`config.mk`:
```
export PLATFORM = asap7
export DESIGN_NAME = fetch_stage_flat
export DESIGN_NICKNAME = d
export VERILOG_FILES = /design/src/rtl/mips_pkg.sv /design/src/rtl/fetch_stage_if.sv /design/src/rtl/fetch_skid_buf.sv /design/src/rtl/fetch_stage.sv /design/src/flat_wrapper.sv
export SDC_FILE = /design/constraint.sdc
export NUM_CORES = 1
export LEC_CHECK = 0
export BUFFER_PORTS_ARGS = -buffer_cell BUFx4_ASAP7_75t_R
export CORE_ASPECT_RATIO = 0.8
export CORE_UTILIZATION = 35
export CORNER = WC
export CTS_CLUSTER_DIAMETER = 10
export DETAILED_ROUTE_END_ITERATION = 8
export GPL_TIMING_DRIVEN = 0
export PLACE_DENSITY = 0.66
export SLEW_MARGIN = 40
export SYNTH_ARGS = -nofsm -noshare
export SYNTH_HDL_FRONTEND = slang
export SYNTH_HIERARCHICAL = 1
export SYNTH_MINIMUM_KEEP_SIZE = 0
export SYNTH_SLANG_ARGS = --single-unit
```
`constraint.sdc`:
```
# times in ps, capacitances in fF
create_clock -name clk -period 630 [get_ports clk]
set_input_delay 126 -clock clk [delete_from_list [all_inputs] [get_ports clk]]
set_output_delay 126 -clock clk [all_outputs]
set_load 3 [all_outputs]
```
`src/rtl/mips_pkg.sv`:
```
// Shared types and constants for the MIPS pipeline.
// Fetch-side state encoding and the IF/ID bundle live here.
package mips_pkg;

  localparam logic [31:0] NOP_INSTR = 32'h0000_0000;

  localparam logic [5:0] OP_RTYPE = 6'h00;
  localparam logic [5:0] OP_LW    = 6'h23;
  localparam logic [5:0] OP_SW    = 6'h2B;
  localparam logic [5:0] OP_BEQ   = 6'h04;
  localparam logic [5:0] OP_ADDI  = 6'h08;

  typedef enum logic [2:0] {
    IDLE = 3'd0,
    REQ  = 3'd1,
    WAIT = 3'd2,
    HOLD = 3'd3,
    DROP = 3'd4
  } fetch_state_t;

  typedef struct packed {
    logic [31:0] instr;
    logic [31:0] pc4;
    logic        valid;
  } if_id_t;

  function automatic logic [31:0] pc_plus4(
    input logic [31:0] pc
  );
    return pc + 32'd4;
  endfunction

endpackage

```
`src/rtl/fetch_stage_if.sv`:
```
// Instruction-memory request/response channel.
// master = fetch stage, slave = memory.
interface fetch_stage_if;

  logic        ImemReq;
  logic [31:0] ImemAddr;
  logic        ImemReady;
  logic        ImemValid;
  logic [31:0] ImemRData;

  modport master (
    output ImemReq,
    output ImemAddr,
    input  ImemReady,
    input  ImemValid,
    input  ImemRData
  );

  modport slave (
    input  ImemReq,
    input  ImemAddr,
    output ImemReady,
    output ImemValid,
    output ImemRData
  );

endinterface

```
`src/rtl/fetch_skid_buf.sv`:
```
// One-entry parking register for a word that returns
// while decode is stalled.
module fetch_skid_buf
  import mips_pkg::*;
(
  input  logic        clk,
  input  logic        rst_n,
  input  logic        load,
  input  logic        unload,
  input  logic        clear,
  input  logic [31:0] din,
  output logic [31:0] word,
  output logic        full
);

  always_ff @(posedge clk) begin
    if (!rst_n) begin
      word <= NOP_INSTR;
      full <= 1'b0;
    end else if (clear || unload) begin
      full <= 1'b0;
    end else if (load) begin
      word <= din;
      full <= 1'b1;
    end
  end

endmodule

```
`src/rtl/fetch_stage.sv`:
```
// Fetch stage + IF/ID register, one outstanding imem request.
// Optional perf counters: define FETCH_PERF_CNT_EN.
module fetch_stage
  import mips_pkg::*;
#(
  parameter logic [31:0] RESET_PC = 32'h0000_0000
) (
  input  logic          clk,
  input  logic          rst_n,
  input  logic          StallD,
  input  logic          PCSrcD,
  input  logic [31:0]   PCBranchD,
  fetch_stage_if.master imem,
  output logic [31:0]   InstrD,
  output logic [31:0]   PCPlus4D,
  output logic          ValidD
`ifdef FETCH_PERF_CNT_EN
  ,
  output logic [31:0]   BubbleCntF,
  output logic [31:0]   RedirectCntF
`endif
);

  fetch_state_t state;
  fetch_state_t state_nxt;
  logic [31:0]  pcf;
  if_id_t       ifid;

  logic         hs;
  logic         redirect;
  logic         rsp;
  logic         deliver;
  logic [31:0]  deliver_word;
  logic         skid_load;
  logic         skid_unload;
  logic         skid_clear;
  logic [31:0]  skid_word;
  logic         skid_full;

  assign hs       = (state == REQ) && imem.ImemReady;
  assign redirect = PCSrcD && !StallD;
  assign rsp      = imem.ImemValid;

  assign imem.ImemReq  = (state == REQ);
  assign imem.ImemAddr = pcf;

  assign InstrD   = ifid.instr;
  assign PCPlus4D = ifid.pc4;
  assign ValidD   = ifid.valid;

  fetch_skid_buf u_skid (
    .clk    (clk),
    .rst_n  (rst_n),
    .load   (skid_load),
    .unload (skid_unload),
    .clear  (skid_clear),
    .din    (imem.ImemRData),
    .word   (skid_word),
    .full   (skid_full)
  );

  always_comb begin
    state_nxt    = state;
    deliver      = 1'b0;
    deliver_word = imem.ImemRData;
    skid_load    = 1'b0;
    skid_unload  = 1'b0;
    skid_clear   = 1'b0;
    unique case (state)
      IDLE: state_nxt = REQ;
      REQ: begin
        if (hs)
          state_nxt = redirect ? DROP : WAIT;
      end
      WAIT: begin
        if (rsp) begin
          if (redirect) begin
            state_nxt = REQ;
          end else if (StallD) begin
            skid_load = 1'b1;
            state_nxt = HOLD;
          end else begin
            deliver   = 1'b1;
            state_nxt = REQ;
          end
        end else if (redirect) begin
          state_nxt = DROP;
        end
      end
      HOLD: begin
        if (redirect) begin
          skid_clear = 1'b1;
          state_nxt  = REQ;
        end else if (!StallD && skid_full) begin
          deliver      = 1'b1;
          deliver_word = skid_word;
          skid_unload  = 1'b1;
          state_nxt    = REQ;
        end
      end
      // response of a squashed request is swallowed here
      DROP: begin
        if (rsp)
          state_nxt = REQ;
      end
      default: state_nxt = IDLE;
    endcase
  end

  always_ff @(posedge clk) begin
    if (!rst_n) begin
      state <= IDLE;
      pcf   <= RESET_PC;
      ifid  <= '{instr: NOP_INSTR,
                 pc4: 32'h0,
                 valid: 1'b0};
    end else begin
      state <= state_nxt;
      if (redirect)
        pcf <= PCBranchD;
      else if (deliver)
        pcf <= pc_plus4(pcf);
      if (deliver) begin
        ifid <= '{instr: deliver_word,
                  pc4: pc_plus4(pcf),
                  valid: 1'b1};
      end else if (!StallD) begin
        ifid.instr <= NOP_INSTR;
        ifid.valid <= 1'b0;
      end
    end
  end

`ifdef FETCH_PERF_CNT_EN
  logic bubble;

  assign bubble = !StallD && !deliver;

  always_ff @(posedge clk) begin
    if (!rst_n) begin
      BubbleCntF   <= 32'h0;
      RedirectCntF <= 32'h0;
    end else begin
      if (bubble && (BubbleCntF != 32'hFFFF_FFFF))
        BubbleCntF <= BubbleCntF + 32'd1;
      if (redirect && (RedirectCntF != 32'hFFFF_FFFF))
        RedirectCntF <= RedirectCntF + 32'd1;
    end
  end
`endif

endmodule

```
`src/flat_wrapper.sv`:
```
// flat-port wrapper written by rule: the top's interface ports become plain ports
module fetch_stage_flat import mips_pkg::*;
#(
  parameter logic [31:0] RESET_PC = 32'h0000_0000
)
  (clk, rst_n, StallD, PCSrcD, PCBranchD, InstrD, PCPlus4D, ValidD, imem_ImemReq, imem_ImemAddr, imem_ImemReady, imem_ImemValid, imem_ImemRData);
  fetch_stage_if imem_i ();
  input  logic clk;
  input  logic rst_n;
  input  logic StallD;
  input  logic PCSrcD;
  input  logic [31:0] PCBranchD;
  output logic [31:0] InstrD;
  output logic [31:0] PCPlus4D;
  output logic ValidD;
  output wire logic [$bits(imem_i.ImemReq)-1:0] imem_ImemReq;
  output wire logic [$bits(imem_i.ImemAddr)-1:0] imem_ImemAddr;
  input wire logic [$bits(imem_i.ImemReady)-1:0] imem_ImemReady;
  input wire logic [$bits(imem_i.ImemValid)-1:0] imem_ImemValid;
  input wire logic [$bits(imem_i.ImemRData)-1:0] imem_ImemRData;
  assign imem_ImemReq = imem_i.ImemReq;
  assign imem_ImemAddr = imem_i.ImemAddr;
  assign imem_i.ImemReady = imem_ImemReady;
  assign imem_i.ImemValid = imem_ImemValid;
  assign imem_i.ImemRData = imem_ImemRData;
  fetch_stage #(.RESET_PC(RESET_PC)) u_core (.clk(clk), .rst_n(rst_n), .StallD(StallD), .PCSrcD(PCSrcD), .PCBranchD(PCBranchD), .imem(imem_i), .InstrD(InstrD), .PCPlus4D(PCPlus4D), .ValidD(ValidD));
endmodule
```
==> results_dict.tcl <==
set metrics [dict create \
    power.leakage_uw 2.23 \
    worstPathMaxFanout 10 \
    netlist_area_sq_um 104 \
    hold_ws_ps 69.0 \
    synth.ff_latch_count 133 \
    synthMostInstantiatedCell "DFFHQNx1" \
    synth_nets 930 \
    r2r_cells 10 \
    path_buf_inv 5 \
    postSynthAreaPerCell_sq_um 0.120 \
    die-width_microns 21.2 \
    std_cell_rows 56 \
    synth_top_cell_by_area "DFFHQNx1" \
    fmax_mhz 1650 \
    finClkSkew_ps 7.78 \
    root_buffer "BUFx4" \
    crit_cells 10 \
    gp_congestion 0.602 \
    grt_max_degree 17 \
    synth_area_leaders "DFFHQNx1, AND2x2, AO21x1" \
    hold_violations 0 \
    start_util_pct 35.7 \
    drtIter0Drc 189 \
    netlist_instances 860 \
    critPathKind "register to register" \
    routedWlPerCell_microns 2.35 \
    cts_max_level 4 \
    fin_nets 1114 \
    max_stage_delay_ps 115 \
    core_sq_um 290 \
    synthAdderAreaFrac_pct 0.127 \
    min_path_cells 3 \
    yosysSeqAreaShare_pct 37.4 \
    path_common_cell "BUFx6f" \
    setup_violations 0 \
    grt_pass1_wl_microns 4090 \
    synthFlopType "DFFHQNx1" \
    m3_length_microns 1110 \
    synth_compound_area_share_pct 26.2 \
    synth.top_cell.area_share_pct 37.4 \
    portBuffers 165 \
    cp_top_family "simple AND/OR/NAND/NOR gates" \
    path_cells "INVx2 > NAND2x1 > OR5x2 > INVx3 > BUFx2 > NOR2x2 > NAND2x2 > BUFx6f > OA211x2 > BUFx6f" \
    synth_comb_area_leader "compound AO/OA/AOI/OAI gates" \
    crit_arrival_ps 711 \
    cts.sinks 133 \
    maxCapViolCount 0 \
    io_pins 168 \
    final_area_sq_um 130 \
    cts_tree "done" \
    avgViaCountPerCell 6.96 \
    rsz0062_at_grt "false" \
    placed_area_sq_um 124 \
    status "finished clean" \
    setup.worst_path.start_class "register" \
    fp.dieH_microns 17.4 \
    clkTransAtPathRegs_ps 24 \
    required_ps 734 \
    crit_path_end_kind "register" \
    drc 0 \
    numCtsBuffers 17 \
    m2_length_microns 1260 \
    min_path_type "input pin to register" \
    grt_pass1_vias 7362 \
    yosys_warnings 34 \
    cellPowerDensity_mw_per_mm2 4260 \
    tightest_slew_ps 97.0 \
    ir_worst_vdd_mv 1.43 \
    finalWirelength_microns 2750 \
    synth-xor-area-share_pct 1.42 \
    fin_crit_ps 607 \
    synth.distinct_cells 36 \
    vias 8132 \
    ant_nets 0 \
    drv_slew 0 \
    clock_latency_ps 125 \
    ys_top_cells_by_count "DFFHQNx1, INVx1, AND2x2, AO21x1, BUFx2" \
    maxSlewHeadroom_pct 69.7 \
    track_usage_pct 8.96 \
    die-area_sq_um 369 \
    dr_wl_m4_microns 245 \
    fillers 1492 \
    hpwl_microns 2060 \
    synth_simple_gate_area_share_pct 18.3 \
    postSynth.asyncResetShare_pct 0 \
    area_growth_pct 25.4 \
    dr.pass1.iters 4 \
    drive_gt1_share_pct 51.7 \
    period_share_pct 96.4 \
    antenna_cells 0 \
    clk_path_buf_depth 2 \
    cp_slowest_cell "OR5x2" \
    grt_overflow 0 \
]
-- what timing repair did --
item / in CTS / in global routing
setup buffers: 0 / 0
resized for setup: 0 / 2
endpoints found under the setup margin: 0 / 29
hold buffers: 0 / 0
-- layer usage --
metal,vias up,track usage (%),part of all wire [%]
M7,-,0,0
M6,0,0,0
M5,0,3.15,4.8
M4,123,3.09,8.9
M3,538,15.0,40
M2,4284,23.0,46
M1,3187,-,-
-- registers in the layout, summed over array words and instances (netlist names) --
| name | flops |
|---|---|
| u_core/state | 3 |
| u_core/u_skid/full | 1 |
| u_core/ValidD | 1 |
| u_core/InstrD | 32 |
| u_core/imem.ImemAddr | 32 |
| u_core/u_skid/word | 32 |
| u_core/PCPlus4D | 32 |
-- area by class of cell --
| cell class | instances | area, sq um | share of cell area (%) |
|---|---|---|---|
| clock buffer | 23 | 4.84 | 3.73 |
| sequential | 133 | 38.8 | 29.9 |
| clock inverter | 9 | 1.33 | 1.02 |
| multi-input combinational | 477 | 47.7 | 36.7 |
| timing repair buffer | 165 | 16.8 | 13.0 |
| inverter | 147 | 6.84 | 5.26 |
| buffer | 103 | 10.3 | 7.93 |
| tap | 112 | 3.27 | 2.51 |
-- power by group --
part	internal, uW	switching [uW]
Clock	133	88.6
Sequential	215	7.39
Combinational	60.3	46.4
Total	409	142
-- path summary, 6_finish.rpt --
| kind | endpoint | slack, ps | startpoint |
|---|---|---|---|
| hold / removal | u_core/u_skid/word[25]$_SDFFE_PN0P_ | 69 | imem_ImemRData[25] |
| hold reg to reg | u_core/PCPlus4D[19]$_SDFFE_PN0P_ | 97 | u_core/PCPlus4D[19]$_SDFFE_PN0P_ |
| setup reg to reg | u_core/u_skid/word[19]$_SDFFE_PN0P_ | 23 | u_core/state[1]$_SDFFE_PN0P_ |
| setup / recovery | u_core/u_skid/word[19]$_SDFFE_PN0P_ | 23 | u_core/state[1]$_SDFFE_PN0P_ |
-- layout by cell type (no fill, tap or decap), types with 18 or more instances in the layout --
cell type	synthesis	routed
BUFx4	0	166
AO22x1	35	35
AO32x1	21	21
INVx2	27	26
INVx1	120	120
BUFx2	60	61
OA211x2	41	41
BUFx6f	37	37
AND3x1	33	33
AO21x1	105	105
DFFHQNx1	133	133
AND2x2	105	105
OA21x2	45	45
BUFx10	0	18
-- through the flow --
stage	TNS [ps]	utilization [%]	instances	power (uW)	worst slack, ps
6_report	0	44.8	1169	553	22.5
5_1_grt	0	44.8	1169	568	0.859
4_1_cts	0	44.8	1169	555	6.23
3_5_place_dp	-225	42.7	1137	338	-9.50
3_3_place_gp	-304	42.7	1137	337	-12.5
2_1_floorplan	0	-	860	309	76.7
-- cell families (layout without fill, tap and decap cells) --
family                   after synthesis  count (layout)
buffers and inverters                250             447
XOR/XNOR                               9               9
AND/OR/NAND/NOR                      208             208
flip-flops                           133             133
AO/OA/AOI/OAI                        259             259
adder cells (fa/ha/maj)                1               1
-- worst reg2reg max path, delay by kind of cell (launching register included) --
family          cells  stage delay (ps)
simple gates        4              232
flops               1               98
compound gates      1               46
buf+inv             5              211
Note: power is estimated with default switching activity, not from simulation.
